The PDK used here is IHP SG13G2 with a modified .lib file: the timing, capacitance and power values were changed, while the .lef, .gds and wire RC files are unchanged. All results below are for the modified .lib, and differ from what the original PDK gives.

## src/rtl/cpu_pkg.sv

```systemverilog
// Shared opcode constants and control FSM state encoding for the tiny CPU.
package cpu_pkg;

  localparam logic [3:0] OP_NOP  = 4'h0;
  localparam logic [3:0] OP_MOV  = 4'h1;
  localparam logic [3:0] OP_ADD  = 4'h2;
  localparam logic [3:0] OP_SUB  = 4'h3;
  localparam logic [3:0] OP_AND  = 4'h4;
  localparam logic [3:0] OP_OR   = 4'h5;
  localparam logic [3:0] OP_XOR  = 4'h6;
  localparam logic [3:0] OP_LDI  = 4'h7;
  localparam logic [3:0] OP_JMP  = 4'h8;
  localparam logic [3:0] OP_JZ   = 4'h9;
  localparam logic [3:0] OP_HALT = 4'hF;

  typedef enum logic [2:0] {
    S_FETCH,
    S_DECODE,
    S_IMM,
    S_EXEC,
    S_HALT
  } state_t;

  // Opcodes that write the register file in EXEC.
  function automatic logic is_rf_op(input logic [3:0] op);
    return op inside {OP_MOV, OP_ADD, OP_SUB, OP_AND, OP_OR, OP_XOR, OP_LDI};
  endfunction

  // Opcodes whose ALU result updates the zero flag.
  function automatic logic is_alu_op(input logic [3:0] op);
    return op inside {OP_ADD, OP_SUB, OP_AND, OP_OR, OP_XOR};
  endfunction

  // Opcodes that carry a second (immediate/target) byte.
  function automatic logic has_imm(input logic [3:0] op);
    return op inside {OP_LDI, OP_JMP, OP_JZ};
  endfunction

endpackage

```

## src/rtl/control_unit.sv

```systemverilog
// Multi-cycle control unit: fetches 1- or 2-byte instructions, decodes inline,
// drives register-file/ALU controls in EXEC, and handles jumps and halt.
module control_unit
  import cpu_pkg::*;
(
  input  logic       clk,
  input  logic       rst,
  input  logic [7:0] instr,
  input  logic       zero_in,
  output logic [7:0] pc,
  output logic       rf_we,
  output logic [1:0] rf_rd,
  output logic [1:0] rf_rs,
  output logic [2:0] alu_op,
  output logic       wb_sel,
  output logic [7:0] imm,
  output logic       halted
);

  state_t     state, state_nxt;
  logic [7:0] ir, ir_nxt;
  logic [7:0] pc_nxt, imm_nxt;
  logic       z, z_nxt;
  logic [3:0] op;
  logic [7:0] pc_inc;

  assign op     = ir[7:4];
  assign pc_inc = pc + 8'd1;   // wraps 0xFF -> 0x00

  // State and architectural registers; reset wins over everything.
  always_ff @(posedge clk) begin
    if (rst) begin
      state <= S_FETCH;
      pc    <= 8'h00;
      ir    <= 8'h00;
      imm   <= 8'h00;
      z     <= 1'b0;
    end else begin
      state <= state_nxt;
      pc    <= pc_nxt;
      ir    <= ir_nxt;
      imm   <= imm_nxt;
      z     <= z_nxt;
    end
  end

  // Next-state, register updates and control outputs (inline decoder).
  always_comb begin
    state_nxt = state;
    pc_nxt    = pc;
    ir_nxt    = ir;
    imm_nxt   = imm;
    z_nxt     = z;
    rf_we     = 1'b0;
    rf_rd     = 2'd0;
    rf_rs     = 2'd0;
    alu_op    = 3'd0;
    wb_sel    = 1'b0;
    halted    = 1'b0;
    case (state)
      S_FETCH: begin
        ir_nxt    = instr;
        pc_nxt    = pc_inc;
        state_nxt = S_DECODE;
      end
      S_DECODE: begin
        if (has_imm(op))        state_nxt = S_IMM;
        else if (op == OP_HALT) state_nxt = S_HALT;
        else                    state_nxt = S_EXEC;   // includes NOP and A-E
      end
      S_IMM: begin
        state_nxt = S_FETCH;
        case (op)
          OP_LDI: begin
            imm_nxt   = instr;
            pc_nxt    = pc_inc;
            state_nxt = S_EXEC;
          end
          OP_JMP:  pc_nxt = instr;
          OP_JZ:   pc_nxt = z ? instr : pc_inc;   // skip the target byte when not taken
          default: pc_nxt = pc_inc;
        endcase
      end
      S_EXEC: begin
        // Write is suppressed combinationally in a reset cycle.
        rf_we  = is_rf_op(op) && !rst;
        rf_rd  = ir[3:2];
        rf_rs  = ir[1:0];
        wb_sel = (op == OP_LDI);
        if (is_rf_op(op) && op != OP_LDI) alu_op = ir[6:4];
        if (is_alu_op(op)) z_nxt = zero_in;
        state_nxt = S_FETCH;
      end
      S_HALT: begin
        halted = 1'b1;   // hold everything until reset
      end
      default: state_nxt = S_FETCH;
    endcase
  end

endmodule

```

## config.mk

```make
export PLATFORM = ihp-sg13g2
export DESIGN_NAME = control_unit
export DESIGN_NICKNAME = d
export VERILOG_FILES = /design/src/rtl/cpu_pkg.sv /design/src/rtl/control_unit.sv
export SDC_FILE = /design/constraint.sdc
export NUM_CORES = 1
export LEC_CHECK = 0
export BUFFER_PORTS_ARGS = -buffer_cell sg13g2_buf_2
export CAP_MARGIN = 5
export CORE_MARGIN = 20
export CORE_UTILIZATION = 25
export CTS_CLUSTER_DIAMETER = 80
export DETAILED_ROUTE_END_ITERATION = 6
export LIB_FILES = /design/modified/sg13g2_stdcell_typ_1p20V_25C.lib
export PLACE_DENSITY = 0.53
export SETUP_SLACK_MARGIN = 0.15
export SYNTH_ARGS = -nofsm -noshare
export SYNTH_HDL_FRONTEND = slang
export SYNTH_SLANG_ARGS = --single-unit
```

## constraint.sdc

```tcl
create_clock -name clk -period 1.7 [get_ports clk]
set_input_delay 0.255 -clock clk [delete_from_list [all_inputs] [get_ports clk]]
set_output_delay 0.255 -clock clk [all_outputs]
set_load 0.005 [all_outputs]
```

## ihp-sg13g2_excerpts/config.mk

```make
# Some lines of ihp-sg13g2/config.mk
# The design's config.mk overrides what is set with ?=.
export DONT_USE_CELLS += \
sg13g2_lgcp_1 \
sg13g2_sighold \
sg13g2_slgcp_1 \
sg13g2_dfrbp_2
export IO_PLACER_V ?= Metal2
export IO_PLACER_H ?= Metal3
export CORE_MARGIN ?= 17.5
export PLACE_DENSITY ?= 0.65
export MIN_ROUTING_LAYER    ?= Metal2
export MAX_ROUTING_LAYER    ?= Metal5
```

## ihp-sg13g2_excerpts/tech.lef

```lef
# Some lines of ihp-sg13g2/lef/sg13g2_tech.lef
LAYER Metal2
  TYPE ROUTING ;
  DIRECTION VERTICAL ;
  PITCH 0.48 ;
  WIDTH 0.20 ;
END Metal2
LAYER Metal3
  TYPE ROUTING ;
  DIRECTION HORIZONTAL ;
  PITCH 0.42 ;
  WIDTH 0.20 ;
END Metal3
LAYER Metal4
  TYPE ROUTING ;
  DIRECTION VERTICAL ;
  PITCH 0.48 ;
  WIDTH 0.20 ;
END Metal4
LAYER Metal5
  TYPE ROUTING ;
  DIRECTION HORIZONTAL ;
  PITCH 0.42 ;
  WIDTH 0.20 ;
END Metal5
# Some lines of ihp-sg13g2/lef/sg13g2_stdcell.lef
SITE CoreSite
  CLASS CORE ;
  SIZE 0.48 BY 3.78 ;
END CoreSite
```

## ihp-sg13g2_excerpts/setRC.tcl

```tcl
# Some lines of ihp-sg13g2/setRC.tcl
# kohm/um and pF/um, for estimates until the routed wires are extracted.
set_layer_rc -layer Metal2 -resistance 2.53519E-03 -capacitance 1.69121E-04
set_layer_rc -layer Metal3 -resistance 1.54329E-03 -capacitance 1.82832E-04
set_layer_rc -layer Metal4 -resistance 6.31424E-04 -capacitance 1.66454E-04
set_layer_rc -layer Metal5 -resistance 6.84051E-04 -capacitance 8.57431E-05
set_wire_rc -signal -resistance 2.07259E-03 -capacitance 1.73072E-04
set_wire_rc -clock -resistance 2.48603E-03 -capacitance 1.44812E-04
```

## ihp-sg13g2_excerpts/modified/cells.lib

```liberty
/* Modified .lib (not the original IHP SG13G2 values) */
/* Excerpt of the modified library that the flow read. Cells: for some kinds of gate, the type with
   the most total area after synthesis (run 1). Some cells of the worst setup path after layout (run
   1) are included. Some of that path's arcs have their delay table, with only the index points near
   the path's slews and loads. The other tables are samples, cut to their first index points. Other
   cells, attributes and tables are omitted. */
/* /design/modified/sg13g2_stdcell_typ_1p20V_25C.lib (modified) */
library (sg13g2_stdcell_typ_1p20V_25C) {
  delay_model : table_lookup;
  capacitive_load_unit (1,pf);
  leakage_power_unit : "1pW";
  time_unit : "1ns";
  voltage_unit : "1V";
  nom_voltage : 1.2;
  power_lut_template (POWER_7x7ds1) {
    variable_1 : input_transition_time;
    variable_2 : total_output_net_capacitance;
  }
  lu_table_template (TIMING_DELAY_7x7ds1) {
    variable_1 : input_net_transition;
    variable_2 : total_output_net_capacitance;
  }
  power_lut_template (passive_POWER_7x1ds1) {
    variable_1 : input_transition_time;
  }
  cell (sg13g2_a21oi_1) {
    area : 9.072;
    cell_leakage_power : 44.646;
    pin (Y) {
      direction : "output";
      function : "!((A1*A2)+B1)";
      timing () {
        related_pin : "A1";
        timing_sense : negative_unate;
        timing_type : combinational;
        cell_rise (TIMING_DELAY_7x7ds1) {
          index_1 ("0.0186, 0.0966");
          index_2 ("0.001, 0.0234, 0.039");
          values ( \
            "0.0408119, 0.155472, 0.2338", \
            "0.0632036, 0.183711, 0.262409" \
          );
        }
      }
      internal_power () {
        related_pin : "B1";
        rise_power (POWER_7x7ds1) {
          index_1 ("0.0186, 0.0966");
          index_2 ("0.001, 0.0234");
          values ( \
            "0.00191816, 0.00230087", \
            "0.00186732, 0.00208801" \
          );
        }
      }
    }
    pin (A1) {
      direction : "input";
      capacitance : 0.00274267;
    }
    pin (A2) {
      direction : "input";
      capacitance : 0.00277504;
    }
    pin (B1) {
      direction : "input";
      capacitance : 0.00261924;
    }
  }
  cell (sg13g2_and2_1) {
    area : 9.072;
    cell_leakage_power : 82.566;
    pin (X) {
      direction : "output";
      function : "(A*B)";
      timing () {
        related_pin : "B";
        timing_sense : positive_unate;
        timing_type : combinational;
        cell_rise (TIMING_DELAY_7x7ds1) {
          index_1 ("0.0966, 0.174");
          index_2 ("0.001, 0.0234, 0.039");
          values ( \
            "0.110942, 0.186841, 0.234415", \
            "0.133917, 0.211122, 0.258758" \
          );
        }
      }
    }
    pin (A) {
      direction : "input";
      capacitance : 0.00236458;
    }
    pin (B) {
      direction : "input";
      capacitance : 0.00235859;
    }
  }
  cell (sg13g2_buf_1) {
    area : 7.2576;
    pin (X) {
      direction : "output";
      function : "A";
      timing () {
        related_pin : "A";
        timing_sense : positive_unate;
        timing_type : combinational;
        cell_fall (TIMING_DELAY_7x7ds1) {
          index_1 ("0.0186, 0.0966");
          index_2 ("0.001, 0.0234");
          values ( \
            "0.0774665, 0.1586", \
            "0.125658, 0.20894" \
          );
        }
      }
    }
    pin (A) {
      direction : "input";
      capacitance : 0.00208232;
    }
  }
  cell (sg13g2_buf_2) {
    area : 9.072;
    pin (X) {
      direction : "output";
      function : "A";
      timing () {
        related_pin : "A";
        timing_sense : positive_unate;
        timing_type : combinational;
        cell_rise (TIMING_DELAY_7x7ds1) {
          index_1 ("0.0186, 0.0966, 0.174");
          index_2 ("0.001, 0.0468");
          values ( \
            "0.0824204, 0.185517", \
            "0.137457, 0.242143", \
            "0.173068, 0.279931" \
          );
        }
      }
    }
    pin (A) {
      direction : "input";
      capacitance : 0.00240972;
    }
  }
  cell (sg13g2_buf_8) {
    area : 23.5872;
    cell_leakage_power : 422.541;
    pin (X) {
      direction : "output";
      function : "A";
    }
    pin (A) {
      direction : "input";
      capacitance : 0.00788052;
    }
  }
  cell (sg13g2_dfrbpq_1) {
    area : 48.9888;
    cell_leakage_power : 178.681;
    pin (Q) {
      direction : "output";
      function : "IQ";
      timing () {
        related_pin : "CLK";
        timing_sense : non_unate;
        timing_type : rising_edge;
        cell_fall (TIMING_DELAY_7x7ds1) {
          index_1 ("0.0186, 0.0966");
          index_2 ("0.001, 0.0234");
          values ( \
            "0.171256, 0.232121", \
            "0.213002, 0.274007" \
          );
        }
      }
    }
    pin (CLK) {
      direction : "input";
      capacitance : 0.00243732;
      internal_power () {
        rise_power (passive_POWER_7x1ds1) {
          index_1 ("0.0186, 0.0966");
          values ( \
            "0.0157969, 0.0152445" \
          );
        }
      }
    }
    pin (D) {
      direction : "input";
      capacitance : 0.00124927;
    }
    pin (RESET_B) {
      direction : "input";
      capacitance : 0.00447626;
    }
    ff (IQ,IQN) {
      clear : "RESET_B'";
      clocked_on : "CLK";
      next_state : "D";
    }
  }
  cell (sg13g2_inv_1) {
    area : 5.4432;
    cell_leakage_power : 36.5419;
    pin (Y) {
      direction : "output";
      function : "!(A)";
      timing () {
        related_pin : "A";
        timing_sense : negative_unate;
        timing_type : combinational;
        cell_rise (TIMING_DELAY_7x7ds1) {
          index_1 ("0.0186, 0.0966, 0.174");
          index_2 ("0.001, 0.0234");
          values ( \
            "0.0287906, 0.118856", \
            "0.0557668, 0.178331", \
            "0.069243, 0.225442" \
          );
        }
      }
    }
    pin (A) {
      direction : "input";
      capacitance : 0.00298215;
    }
  }
  cell (sg13g2_mux2_1) {
    area : 18.144;
    cell_leakage_power : 98.5356;
    pin (X) {
      direction : "output";
      function : "(!S*A0)+(S*A1)";
      timing () {
        related_pin : "A0";
        timing_sense : positive_unate;
        timing_type : combinational;
        cell_rise (TIMING_DELAY_7x7ds1) {
          index_1 ("0.0186, 0.0966, 0.174");
          index_2 ("0.001, 0.0234");
          values ( \
            "0.0793178, 0.150218", \
            "0.114972, 0.186207", \
            "0.139235, 0.211366" \
          );
        }
      }
    }
    pin (A0) {
      direction : "input";
      capacitance : 0.00247469;
    }
    pin (A1) {
      direction : "input";
      capacitance : 0.0025673;
    }
    pin (S) {
      direction : "input";
      capacitance : 0.00449478;
    }
  }
  cell (sg13g2_nand2_1) {
    area : 7.2576;
    cell_leakage_power : 47.1224;
    pin (Y) {
      direction : "output";
      function : "!(A*B)";
      timing () {
        related_pin : "A";
        timing_sense : negative_unate;
        timing_type : combinational;
        cell_rise (TIMING_DELAY_7x7ds1) {
          index_1 ("0.0186, 0.0966");
          index_2 ("0.001, 0.0234");
          values ( \
            "0.0220365, 0.0842545", \
            "0.0423944, 0.125628" \
          );
        }
      }
      internal_power () {
        related_pin : "B";
        rise_power (POWER_7x7ds1) {
          index_1 ("0.0186, 0.0966");
          index_2 ("0.001, 0.0234");
          values ( \
            "0.00224424, 0.00241398", \
            "0.00206872, 0.00225736" \
          );
        }
      }
    }
    pin (A) {
      direction : "input";
      capacitance : 0.00279935;
    }
    pin (B) {
      direction : "input";
      capacitance : 0.00288878;
    }
  }
  cell (sg13g2_nor3_1) {
    area : 9.072;
    cell_leakage_power : 61.8047;
    pin (Y) {
      direction : "output";
      function : "!(A+B+C)";
      timing () {
        related_pin : "A";
        timing_sense : negative_unate;
        timing_type : combinational;
        cell_rise (TIMING_DELAY_7x7ds1) {
          index_1 ("0.0966, 0.174, 0.3294");
          index_2 ("0.001, 0.0234, 0.039");
          values ( \
            "0.0839188, 0.248447, 0.360761", \
            "0.0966542, 0.26624, 0.378729", \
            "0.113676, 0.298496, 0.412918" \
          );
        }
      }
    }
    pin (A) {
      direction : "input";
      capacitance : 0.00240878;
    }
    pin (B) {
      direction : "input";
      capacitance : 0.00241781;
    }
    pin (C) {
      direction : "input";
      capacitance : 0.00231901;
    }
  }
  cell (sg13g2_o21ai_1) {
    area : 9.072;
    cell_leakage_power : 44.324;
    pin (Y) {
      direction : "output";
      function : "!((A1+A2)*B1)";
      timing () {
        related_pin : "A1";
        timing_sense : negative_unate;
        timing_type : combinational;
        cell_rise (TIMING_DELAY_7x7ds1) {
          index_1 ("0.0186, 0.0966");
          index_2 ("0.001, 0.0234");
          values ( \
            "0.0574837, 0.192319", \
            "0.0819995, 0.220188" \
          );
        }
      }
    }
    pin (A1) {
      direction : "input";
      capacitance : 0.00262981;
    }
    pin (A2) {
      direction : "input";
      capacitance : 0.00260567;
    }
    pin (B1) {
      direction : "input";
      capacitance : 0.00250351;
    }
  }
  cell (sg13g2_tiehi) {
    area : 7.2576;
    cell_leakage_power : 31.3557;
    pin (L_HI) {
      direction : "output";
      function : "1";
    }
  }
  cell (sg13g2_xnor2_1) {
    area : 14.5152;
    cell_leakage_power : 95.4358;
    pin (Y) {
      direction : "output";
      function : "!(A^B)";
      timing () {
        related_pin : "A";
        timing_sense : non_unate;
        timing_type : combinational;
        cell_rise (TIMING_DELAY_7x7ds1) {
          index_1 ("0.0186, 0.0966");
          index_2 ("0.001, 0.0234, 0.039");
          values ( \
            "0.0478686, 0.164045, 0.243185", \
            "0.0721053, 0.192353, 0.271814" \
          );
        }
      }
    }
    pin (A) {
      direction : "input";
      capacitance : 0.00511583;
    }
    pin (B) {
      direction : "input";
      capacitance : 0.00463036;
    }
  }
}
```

Results with the modified .lib:
==> Word-level counts from Yosys, hierarchy flattened <==
Index checks and enable logic that the tools add are counted.
Widths: inputs -> output; s select.
{ "classes": {"addsub": 1, "multipliers": 0, "n_div": 0, "order_cmp": 0, "eq_ne": 15, "shift": 0, "n_mux": 14, "n_bitwise": 0, "reduce_logical": 10} }
{ "ops": {"columns": ["operator", "count"], "rows": [
  ["$pmux 8 s2", 2],
  ["$eq 4x3->1 const B", 4],
  ["$eq 4x4->1 const B", 3],
  ["$mux 3", 4],
  ["$pmux 3 s4", 1],
  ["$add 8x1->8 const B", 1],
  ["$eq 4x2->1 const B", 2],
  ["$mux 8", 1],
  ["$reduce_bool 7->1", 1],
  ["$eq 3x2->1 const B", 2],
  ["$mux 2", 3],
  ["$reduce_bool 5->1", 1],
  ["$eq 4x1->1 const B", 1],
  ["$ne 4x3->1 const B", 1],
  ["$reduce_and 2->1", 2],
  ["$eq 3x1->1 const B", 1],
  ["$eq 3x3->1 const B", 1],
  ["$logic_not 3->1", 1],
  ["$mux 1", 3],
  ["$reduce_bool 3->1", 1],
  ["$logic_and 1x1->1", 2],
  ["$reduce_bool 2->1", 1],
  ["$logic_not 1->1", 1]
]} }
{ "word_totals": {"register_bits": 28, "latch_bits": 0, "ramBits": 0, "rom_bits": 0, "inputBits": 11, "out_inout_bits": 26, "wordCells": 45, "n_memories": 0} }

==> Logic depth before layout (Yosys ltp) <==
Gate-level depths: netlist (run 1).
{ "depth": {"depth_word": 5, "depth_mapped": 8, "depth_no_buf": 5} }

==> Least setup slack after synthesis (run 1) <==
OpenSTA, ideal clock, no wires.
{ "synth_timing": {"path_kind": "flip-flop to flip-flop", "start": "reg state[1]", "end": "reg imm[4]", "setup_ps": 139, "arrival_time_ps": 963, "t_required_ps": 1561, "path_slack_ps": 597, "path_stages_with_launch": 9, "n_path_buf": 3, "synth_period_minus_slack_ps": 1103, "cell_sequence": "dfrbpq_1 -> buf_8 -> nor2b_2 -> and2_2 -> buf_8 -> and2_1 -> buf_8 -> nand2_2 -> a21oi_2"} }
{ "synth_between": {"elab_chain_cells": 2} }
{ "synth_lines": {"columns": ["item", "line_no", "rtl"], "rows": [
  ["start: declaration", "control_unit.sv:20", "state_t state, state_nxt;"],
  ["start signal: assignment", "control_unit.sv:39", "state <= state_nxt;"],
  ["$eq 3x2->1", "control_unit.sv:60", "case (state)"],
  ["$reduce_and 2->1 (no line)", null, null],
  ["end signal: assignment", "control_unit.sv:42", "imm <= imm_nxt;"],
  ["end: declaration", "control_unit.sv:16", "output logic [7:0] imm,"]
]} }
No other way between the ends.
A chain may end at the register's enable or synchronous reset.

==> Final worst setup path (run 1) <==
{ "layout_timing": {"start": "reg ir[7]", "end": "out alu_op[1]"} }
{ "layout_between": {"elab_chain_cells": 5, "word_cells_on_any_way": 12, "cone_classes": "eq/ne: 8; mux: 2; reduce/logical: 2"} }
{ "layout_lines": {"columns": ["item", "line_no", "rtl"], "rows": [
  ["start: declaration", "control_unit.sv:21", "logic [7:0] ir, ir_nxt;"],
  ["start signal: assignment", "control_unit.sv:41", "ir <= ir_nxt;"],
  ["$eq 4x1->1, or another cell as far along", "cpu_pkg.sv:26", "return op inside {OP_MOV, OP_ADD, OP_SUB, OP_AND, OP_OR, OP_XOR, OP_LDI};"],
  ["$reduce_bool 7->1", "cpu_pkg.sv:26", null],
  ["$logic_and 1x1->1 (*)", "control_unit.sv:90", "if (is_rf_op(op) && op != OP_LDI) alu_op = ir[6:4];"],
  ["$mux 3 (*)", "control_unit.sv:90", null],
  ["$mux 3 (*)", "control_unit.sv:60", null],
  ["end: declaration", "control_unit.sv:14", "output logic [2:0] alu_op,"]
]} }
Every way passes the cells marked *; elsewhere a longest branch is shown, timed or not.

==> Use of the excerpt's cells after synthesis (run 1) <==
{ "synth_cells_by_type": {"columns": ["cell_type", "count", "area_um2"], "rows": [
  ["dfrbpq_1", 28, 1371.7],
  ["nand2_1", 32, 232.2],
  ["a21oi_1", 19, 172.4],
  ["o21ai_1", 12, 108.9],
  ["and2_1", 11, 99.8],
  ["nor3_1", 10, 90.7],
  ["buf_8", 3, 70.8],
  ["mux2_1", 3, 54.4],
  ["buf_1", 4, 29.0],
  ["xnor2_1", 2, 29.0],
  ["inv_1", 5, 27.2],
  ["buf_2", 2, 18.1],
  ["tiehi", 1, 7.3],
  ["other types (17)", 54, 598.7],
  ["all cells", 186, 2910.2]
]} }

==> Cell delays on the worst setup path of the routed design (run 1) <==
With extracted wires. A load is pins plus wire; the timer also models wire resistance, so a delay can differ from the table's value at that load.
{ "layout_path_start": {"path_kind": "flip-flop to output port", "launch_clock_arrival_ns": 0.2979} }
{ "layout_arcs": {"columns": ["cell_type", "pins", "edges", "input_wire_delay_ns", "in_slew_ns", "load_pF", "arc_delay_ns", "out_arrival_ns"], "rows": [
  ["dfrbpq_1", "CLK to Q", "rise to fall", 0.0000, 0.0695, 0.0213, 0.2535, 0.5514],
  ["buf_1", "A to X", "fall to fall", 0.0001, 0.0808, 0.0227, 0.1961, 0.7476],
  ["nor3_1", "A to Y", "fall to rise", 0.0002, 0.1150, 0.0132, 0.1772, 0.9250],
  ["and2_1", "B to X", "rise to rise", 0.0001, 0.1632, 0.0037, 0.1399, 1.0651],
  ["buf_2", "A to X", "rise to rise", 0.0000, 0.0347, 0.0089, 0.1116, 1.1767]
]} }
{ "layout_capture": {"arrival_time_ns": 1.1768, "t_required_ns": 1.4450, "path_slack_ns": 0.2682} }

Results with the modified .lib:
==> run metrics, run 1 <==
max-fanout violation count=0; Tcrit/Tclk final=84.2%; tapcell count=0; Seq cells post-synth=28; first-pass GRT wire length=roughly 9.5 mm; HPWL after DPL=4.94 mm; reg-to-reg startpoint=state[2]$_SDFFE_PP0N_; Die X=roughly 150 um; # setup viols final=0; clock buffer depth=2; vias post-DR=about 1400; power density over the cells=roughly 500 nW/um^2; post-synthesis cell type count=30; Die Y=approximately 150 um; Worst EP required=1.44 ns; Mapped Area=slightly below 3000 sq um; IO Port Bufs=36; Final ANT Viol Nets=0; syn avg cell area=between 15 and 20 sq um; area grow syn2layout=18.3%; DIE AREA=roughly 22000 sq um; Synth warnings=1; Rel. slew slack=88.9%; ant diodes=0; Fin. Hold Viols=0; # clock sinks=28; Worst Hold Depth=2; worst hold-check path type=primary input to register; Hold EP=pc[0]$_SDFFE_PP0P_; vias per cell=between 5 and 6; TNS Setup=0 ns; Initial Util=approximately a quarter; Worst EP arrival=1.18 ns; Core Rows=27; critical path class=register to output pin; Starting DRT DRC Count=29; Hold Path Origin=rst; R2R setup slack=slightly below 0.5 ns; Core ar.=~11000 sq um; Clk pwr share=16.4%; worst r2r path cells=5; total wire length=roughly 6.2 mm; R2R Path End=imm[2]$_SDFFE_PP0P_; Worst-Margin Slew=roughly 0.28 ns; Inserted Clock Buffers=5; # Max-Cap Violations=0; Peak VDD IR=slightly above 9 mV; status=completed; crit path launch type=register; clock root buffer=buf_4; synthesized instance count=approximately 190; post-synthesis sequential area ratio=between 40 and 50%; switching share of power=12.4%; htree depth=2; # Post-CTS Setup Buffers=0; CTS tree=done; top fanout value on the critical path=6; Skew-Pair Late Insertion Delay=~0.30 ns; Nets=around 270; post-route design area=between 3000 and 4000 sq um; share of cells above drive strength 1=roughly a quarter; Placer Congestion=roughly 0.47; RSZ-0062 raised after global routing=no; vias in the first global route=1467; drt drc=0; Comb power frac=6.5%; initial antenna violation count=0; P_int=approximately 1.5 mW; Reg power frac=between 70% and 80%; Routed WL per cell=~25 um; CP endpoint kind=output pin; pin count of the biggest net entering global routing=9; fin crit period=approximately 1.4 ns; GR Util All Layers=3.96%; Lkg Pwr=255 nW; max-slew violation count=0; fillers=770; GRT overflow=0; clk slew on worst S/H paths=approximately 0.070 ns; DR pass1 iterations=4; clk_skew=0.00674 ns; Sw Pwr=approximately 210 uW; Fmax=0.698 GHz; Placed Area=3370 sq um; I/O pin count=37
==> sequential cells by signal, indices dropped and copies added (netlist names) <==
name and cells:
imm 8, ir 8, pc 8, state 3, z 1
==> power by group through the flow <==
| stage | registers, mW | clock network (mW) | logic [mW] |
|---|---|---|---|
| after floorplan | 1.34 | 0 | 0.0780 |
| after global placement | 1.35 | 0 | 0.112 |
| after detailed placement | 1.35 | 0 | 0.111 |
| after CTS | 1.32 | 0.298 | 0.112 |
| after global routing | 1.32 | 0.322 | 0.126 |
| final | 1.32 | 0.281 | 0.112 |
==> synth_stat cells <==
cell      instances  area, sq um
a21o_1            3         38.1
a21oi_1          19          172
a21oi_2           8          116
a221oi_1          1         14.5
a22oi_1           2         21.7
and2_1           11         99.8
and2_2            1         10.9
and3_1            5         63.5
and4_1            1         14.5
buf_1             4         29.0
buf_2             2         18.1
buf_8             3         70.8
dfrbpq_1         28         1370
inv_1             5         27.2
mux2_1            3         54.4
nand2_1          32          232
nand2_2           9         98.0
nand2b_1          4         36.3
nand3_1           4         36.3
nand3b_1          2         25.4
nand4_1           2         21.8
nor2_1            8         58.1
nor2_2            1         10.9
nor2b_1           1         9.07
nor2b_2           1         12.7
nor3_1           10         90.7
nor4_1            1         10.9
o21ai_1          12          109
tiehi             1         7.26
xnor2_1           2         29.0
==> how the worst max path moves through the flow <==
stage,from,endpoint,slack [ns]
final,ir[7]$_SDFFE_PP0P_,alu_op[1],0.27
after global routing,state[2]$_SDFFE_PP0N_,rf_rd[0],0.16
after CTS,state[1]$_SDFFE_PP0N_,rf_rd[0],0.23
after detailed placement,state[2]$_SDFFE_PP0N_,imm[2]$_SDFFE_PP0P_,0.50
after global placement,state[2]$_SDFFE_PP0N_,imm[3]$_SDFFE_PP0P_,0.50
after floorplan,state[1]$_SDFFE_PP0N_,imm[4]$_SDFFE_PP0P_,0.60
==> layer usage <==
metal | vias up | track usage (%) | routed length [um]
Metal5 | - | 0 | 0
Metal4 | 0 | 0 | 39
Metal3 | 8 | 6.00 | 2610
Metal2 | 612 | 10.4 | 3530
Metal1 | 760 | - | -
==> metrics by stage <==
step | setup WS, ns | power, mW | util, % | hold WS [ns] | instances
floorplan | 0.597 | 1.42 | - | 0.288 | 213
global placement | 0.496 | 1.46 | 30.7 | 0.303 | 247
detailed placement | 0.502 | 1.46 | 30.7 | 0.299 | 247
CTS | 0.232 | 1.73 | 31.3 | 0.141 | 252
global route | 0.155 | 1.77 | 31.4 | 0.124 | 252
finish | 0.268 | 1.71 | 31.4 | 0.144 | 252
==> what timing repair did <==
| action | 4_1_cts | 5_1_grt |
|---|---|---|
| setup endpoints to repair | 0 | 2 |
| resized for setup | 0 | 1 |
| hold buffers | 0 | 0 |
| hold endpoints to repair | 0 | 0 |
==> cell usage in the layout, fill, tap and decap left out <==
cell / n
a21o_1: 3
a21oi_1: 19
a21oi_2: 8
a221oi_1: 1
a22oi_1: 2
and2_1: 11
and2_2: 1
and3_1: 5
and4_1: 1
buf_1: 5
buf_2: 38
buf_4: 5
dfrbpq_1: 28
inv_1: 5
mux2_1: 3
nand2_1: 32
nand2_2: 9
nand2b_1: 4
nand3_1: 4
nand3b_1: 2
nand4_1: 2
nor2_1: 8
nor2_2: 1
nor2b_1: 1
nor2b_2: 1
nor3_1: 10
nor4_1: 1
o21ai_1: 12
tiehi: 28
xnor2_1: 2
==> critical path: stages, from the launching register on <==
cell and delay, ns:
dfrbpq_1 0.25, buf_1 0.20, nor3_1 0.18, and2_1 0.14, buf_2 0.11
==> cell type report <==
type	instances	area, sq um	share of cell area [%]
clock buffers	5	72.6	2.11
inverters	5	27.2	0.791
multi-input cells	143	1390	40.3
flip-flops and latches	28	1370	39.9
tie cells	28	203	5.90
repair buffers	43	381	11.1
==> kinds of logic (layout without fill, tap and decap cells) <==
| logic type | count (synthesis) | count (layout) | share of synthesized area [%] |
|---|---|---|---|
| and+or+nand+nor | 93 | 93 | 28.6 |
| AOI/OAI and AO/OA | 45 | 45 | 16.2 |
| DFF | 28 | 28 | 47.1 |
| buffers and inverters | 14 | 53 | 4.99 |
| muxes | 3 | 3 | 1.87 |
| xor gates and xnor gates | 2 | 2 | 0.998 |
| other | 1 | 28 | 0.249 |
No activity file was read; power rests on OpenSTA's default activity.
==> inputs of run 2 (changes only) <==
- PLACE_DENSITY: 0.53 -> 0.55
- clock period: 1.7 -> 1.2 ns (I/O delays scaled with it)
Results with the modified .lib:
==> run 2 against run 1 <==
Net effect: count of clock-buffer cells in the layout unchanged; setup slack lost 0.32 ns; clock power increased by 40%; critical path type unchanged; die area is the same; largest power group unchanged; wire length grew 4.9%; the flow now finishes with violations (setup timing); non-clock buffer count grew 21; design area increased by 8.0%; global-route usage is 0.17 points higher; critical endpoint unchanged; register-to-register slack got worse by 0.47 ns; total power is 45% higher.
==> run metrics, run 2 (synthesis results as in run 1) <==
Skew-Pair Late Insertion Delay=roughly 0.3 ns; Core Rows=27; HPWL after DPL=between 5 and 6 mm; DIE AREA=~22000 sq um; Reg power frac=around three quarters; Rel. slew slack=~90%; ant diodes=0; most frequent cells in the layout=39 x buf_2, 31 x nand2_1, 28 x tiehi; post-route design area=3720 sq um; Worst EP required=~1.0 ns; Worst EP arrival=1.07 ns; first-pass GRT wire length=~10 mm; htree depth=2; failing checks=setup timing; IO Port Bufs=36; initial antenna violation count=0; Final Core Density=roughly a third; Tcrit/Tclk final=104%; Pwr Total=approximately 2.5 mW; critical path class=register to output pin; DP Worst Slack=around 0.073 ns; commonest non-fill, non-tap cell in the layout=buf_2; Placer Congestion=a little under 0.5; GR Util All Layers=4.12%; drt drc=0; Final ANT Viol Nets=0; I/O pin count=37; CP endpoint kind=output pin; Routed WL per cell=23.7 um; Placed Area=between 3000 and 4000 sq um; switching share of power=about an eighth; hold_buf cts=0; clock buffer depth=2; tapcell count=0; CTS tree=done; Starting DRT DRC Count=between 50 and 60; fillers=around 750; Lkg Pwr=around 250 nW; clk slew on worst S/H paths=approximately 0.070 ns; total wire length=between 6 and 7 mm; # setup viols final=7; DP Cell Count=251; DR pass1 iterations=4; clock root buffer=buf_4; Sw Pwr=between 300 and 400 uW; busiest grt layer=Metal2; status=complete, but fails checks; max-fanout violation count=0; fin crit period=~1.2 ns; Largest regs=imm x8, ir x8, pc x8; P_int=2.17 mW; Peak VDD IR=5.07 mV; Fmax=0.801 GHz; Die Y=148 um; Die X=between 100 and 150 um; Clk pwr share=15.8%; vias per cell=around 5.4; Metal2 usage=approximately a tenth; grt Metal4 use=0%; top fanout value on the critical path=5; Fin. Hold Viols=0; Inserted Clock Buffers=5; share of cells above drive strength 1=31.9%; Comb power frac=under 10%; area grow syn2layout=27.7%; RSZ-0062 raised after global routing=yes; crit path launch type=register; R2R setup slack=roughly 0.020 ns; worst hold-check path type=primary input to register; # clock sinks=28; final setup margin=-0.0492 ns; clk_skew=around 0.0085 ns; Layout Cells excl Fill=273; Core ar.=approximately 11000 sq um; Worst-Margin Slew=0.303 ns; vias post-DR=1481; Nets=around 290; power density over the cells=about 670 nW/um^2; pin count of the biggest net entering global routing=9; # Max-Cap Violations=0; max-slew violation count=0; GRT overflow=0; vias in the first global route=between 1500 and 2000; Initial Util=26.5%; Metal3 usage=under 10%
## run 2: final cells by class
cell class / instances / area, sq um / share of cell area [%]
sequential: 28 / 1390 / 37.3
multi-input combinational: 143 / 1420 / 38.3
clock buffer: 5 / 72.6 / 1.95
tie: 28 / 203 / 5.47
inverter: 5 / 29.0 / 0.781
timing repair buffer: 64 / 601 / 16.2
## run 2: timing repair
item	CTS	global route
hold endpoints to repair	0	0
endpoints found under the setup margin	25	35
gates resized for setup	19	7
setup buffers	13	4
pin swaps	18	8
## run 2: worst max-delay path, cell delays in order (launching register included)
cell      delay [ns]
dfrbpq_2        0.24
nand3b_1        0.17
nor3_2          0.13
and2_1          0.12
buf_2           0.11
## run 2: metrics by stage
stage / hold slack (ns) / setup TNS, ns
finish: 0.108 / -0.262
global route: 0.102 / -1.02
CTS: 0.104 / -0.416
detailed placement: 0.302 / 0
global placement: 0.296 / 0
floorplan: 0.279 / 0
## run 2: power by group through the flow
stage / registers [mW] / logic (mW) / clock network, mW
6_report: 1.88 / 0.210 / 0.393
3_3_place_gp: 1.91 / 0.173 / 0
2_1_floorplan: 1.90 / 0.110 / 0
5_1_grt: 1.88 / 0.232 / 0.433
3_5_place_dp: 1.91 / 0.172 / 0
4_1_cts: 1.88 / 0.197 / 0.410
## run 2: routing by layer
| metal | routed length, um | up-vias |
|---|---|---|
| Metal1 | - | 801 |
| Metal2 | 3330 | 665 |
| Metal3 | 3080 | 15 |
| Metal4 | 74 | 0 |
| Metal5 | 0 | - |
## run 2: path summary, 6_finish.rpt
kind / from / end / cells past startpoint
setup / recovery: state[2]$_SDFFE_PP0N_ / alu_op[1] / 4
hold / removal: instr[7] / imm[7]$_SDFFE_PP0P_ / 3
setup reg to reg: state[2]$_SDFFE_PP0N_ / z$_SDFFE_PP0P_ / 7
hold reg to reg: ir[0]$_SDFFE_PP0P_ / ir[0]$_SDFFE_PP0P_ / 2
==> inputs of run 3 (changes only) <==
- CORE_UTILIZATION: 25 -> 50
- PLACE_DENSITY: 0.55 -> 0.89
- SETUP_SLACK_MARGIN: 0.15 -> 0.02
Results with the modified .lib:
==> run 3 against run 2 <==
Net effect: largest power group unchanged; critical path type unchanged; fmax increased by 2.4%; the flow still finishes with violations (setup timing); cell count decreased by 0.73%; flip-flop and latch count unchanged; count of clock-buffer cells in the layout unchanged.
==> run metrics, run 3 (synthesis results as in run 1) <==
Crit path depth=4; clock root buffer=buf_4; DP Cell Count=250; Skew-Pair Late Insertion Delay=around 0.30 ns; clock buffer depth=2; share of cells above drive strength 1=about a third; Rel. slew slack=88.5%; grt Metal4 use=0%; GRT overflow=0; Sw Pwr=315 uW; Lkg Pwr=roughly 66 nW; I/O pin count=37; Clk pwr share=roughly 16%; critical path endpoint=rf_rs[0]; critical path class=register to output pin; CP max stage delay=~0.24 ns; crit path launch type=register; Final Core Density=67.6%; CP endpoint kind=output pin; failing checks=setup timing; Final ANT Viol Nets=0; RSZ-0062 raised after global routing=yes; vias post-DR=between 1500 and 2000; total wire length=6.42 mm; max-fanout violation count=0; R2R Path End=pc[1]$_SDFFE_PP0P_; # setup viols final=7; hold_buf cts=0; Layout Cells excl Fill=~270; ant diodes=0; DR pass1 iterations=4; Fmax=0.820 GHz; commonest non-fill, non-tap cell in the layout=buf_2; htree depth=2; vias in the first global route=1561; post-route design area=around 3700 sq um; clk slew on worst S/H paths=roughly 0.070 ns; top fanout value on the critical path=5; most frequent cells in the layout=40 x buf_2, 31 x nand2_1, 28 x tiehi; max-slew violation count=0; Largest regs=imm x8, ir x8, pc x8; Slowest cell on crit path=dfrbpq_2; vias per cell=5.66; # Max-Cap Violations=0; Metal2 usage=16.6%; Reg power frac=75.6%; Nets=between 200 and 300; fillers=between 200 and 300; status=complete, but fails checks; DIE AREA=about 14000 sq um; switching share of power=12.7%; fin crit period=around 1.2 ns; Fin. Hold Viols=0; Worst EP required=between 1 and 1.5 ns; Routed WL per cell=23.7 um; HPWL after DPL=roughly 4.7 mm; R2R setup slack=around 0.050 ns; worst hold-check path type=primary input to register; first-pass GRT wire length=9.82 mm; Core Rows=19; Comb power frac=approximately 8.5%; drt drc=0; pin count of the biggest net entering global routing=9; Die Y=116 um; tapcell count=0; area grow syn2layout=26.4%; Starting DRT DRC Count=77; # clock sinks=28; busiest grt layer=Metal2; reg-to-reg startpoint=ir[6]$_SDFFE_PP0P_; Placed Area=between 3000 and 4000 sq um; CTS tree=done; worst path cell trace=inv_2 -> and3_2 -> and2_1 -> buf_2; Inserted Clock Buffers=5; final setup margin=-0.0202 ns; worst r2r path cells=6; critical path's top delay family=simple AND/OR/NAND/NOR gates; Initial Util=53.4%; IO Port Bufs=36; GR Util All Layers=6.48%; Worst Hold Slack=between 0.08 and 0.09 ns; power density over the cells=about 670 nW/um^2; clk_skew=0.00941 ns; initial antenna violation count=0; Metal3 usage=10.1%; Placer Congestion=approximately 0.52; DP Worst Slack=~0.053 ns; Tcrit/Tclk final=102%; Core ar.=5450 sq um; Worst EP arrival=1.04 ns; Die X=around 120 um; P_int=roughly 2.2 mW; Worst-Margin Slew=~0.29 ns; Worst Setup SP=state[2]$_SDFFE_PP0N_; Peak VDD IR=6.46 mV; WP buf/inv=2
==> run 3: changes by cell type in the layout (fill, tap and decap cells not counted), sizes merged <==
cell / delta
buf: -2
==> run 3: worst min-delay path by stage <==
stage | from | to | slack (ns) | depth (start not counted)
after detailed placement | ir[0]$_SDFFE_PP0P_ | ir[0]$_SDFFE_PP0P_ | 0.30 | 2
after floorplan | instr[0] | imm[0]$_SDFFE_PP0P_ | 0.28 | 2
after global routing | rst | pc[0]$_SDFFE_PP0P_ | 0.07 | 2
after global placement | ir[0]$_SDFFE_PP0P_ | ir[0]$_SDFFE_PP0P_ | 0.29 | 2
after CTS | rst | pc[0]$_SDFFE_PP0P_ | 0.08 | 2
final | rst | pc[0]$_SDFFE_PP0P_ | 0.08 | 2
==> run 3: power groups by stage <==
stage               Combinational [mW]  Clock [mW]  Sequential [mW]
finish                           0.211       0.395             1.88
global route                     0.230       0.428             1.88
CTS                              0.188       0.397             1.87
detailed placement               0.165           0             1.91
global placement                 0.161           0             1.90
floorplan                        0.110           0             1.90
==> run 3: layer usage <==
metal | wire length, um | vias to the layer above | share of wire (%)
Metal5 | 0 | - | 0
Metal4 | 254 | 0 | 4.0
Metal3 | 2800 | 47 | 44
Metal2 | 3360 | 686 | 52
Metal1 | - | 800 | -
==> run 3: area by class of cell <==
class	instances	area [sq um]	share of cell area, %
multi-input combinational	143	1420	38.6
clock buffer	5	72.6	1.97
tie	28	203	5.52
sequential	28	1380	37.6
timing repair buffer	62	572	15.5
inverter	5	29.0	0.789
==> run 3: metrics by stage <==
step                total power [mW]  TNS [ns]
finish                          2.48   -0.0907
global placement                2.07         0
detailed placement              2.07         0
CTS                             2.46    -0.164
global route                    2.53    -0.757
floorplan                       2.01         0
==> run 3: worst reg2reg max path: stages (launching register included) <==
cell,delay (ns)
dfrbpq_2,0.24
buf_1,0.12
nor2_2,0.09
and3_2,0.21
nand2_2,0.12
mux2_1,0.16
a21o_1,0.08
==> run 3: what timing repair did <==
action                                  CTS  global route
pin swaps                                 7             5
hold endpoints to repair                  0             0
setup buffers                            13             5
endpoints found under the setup margin   10            34
resized for setup                        14            11
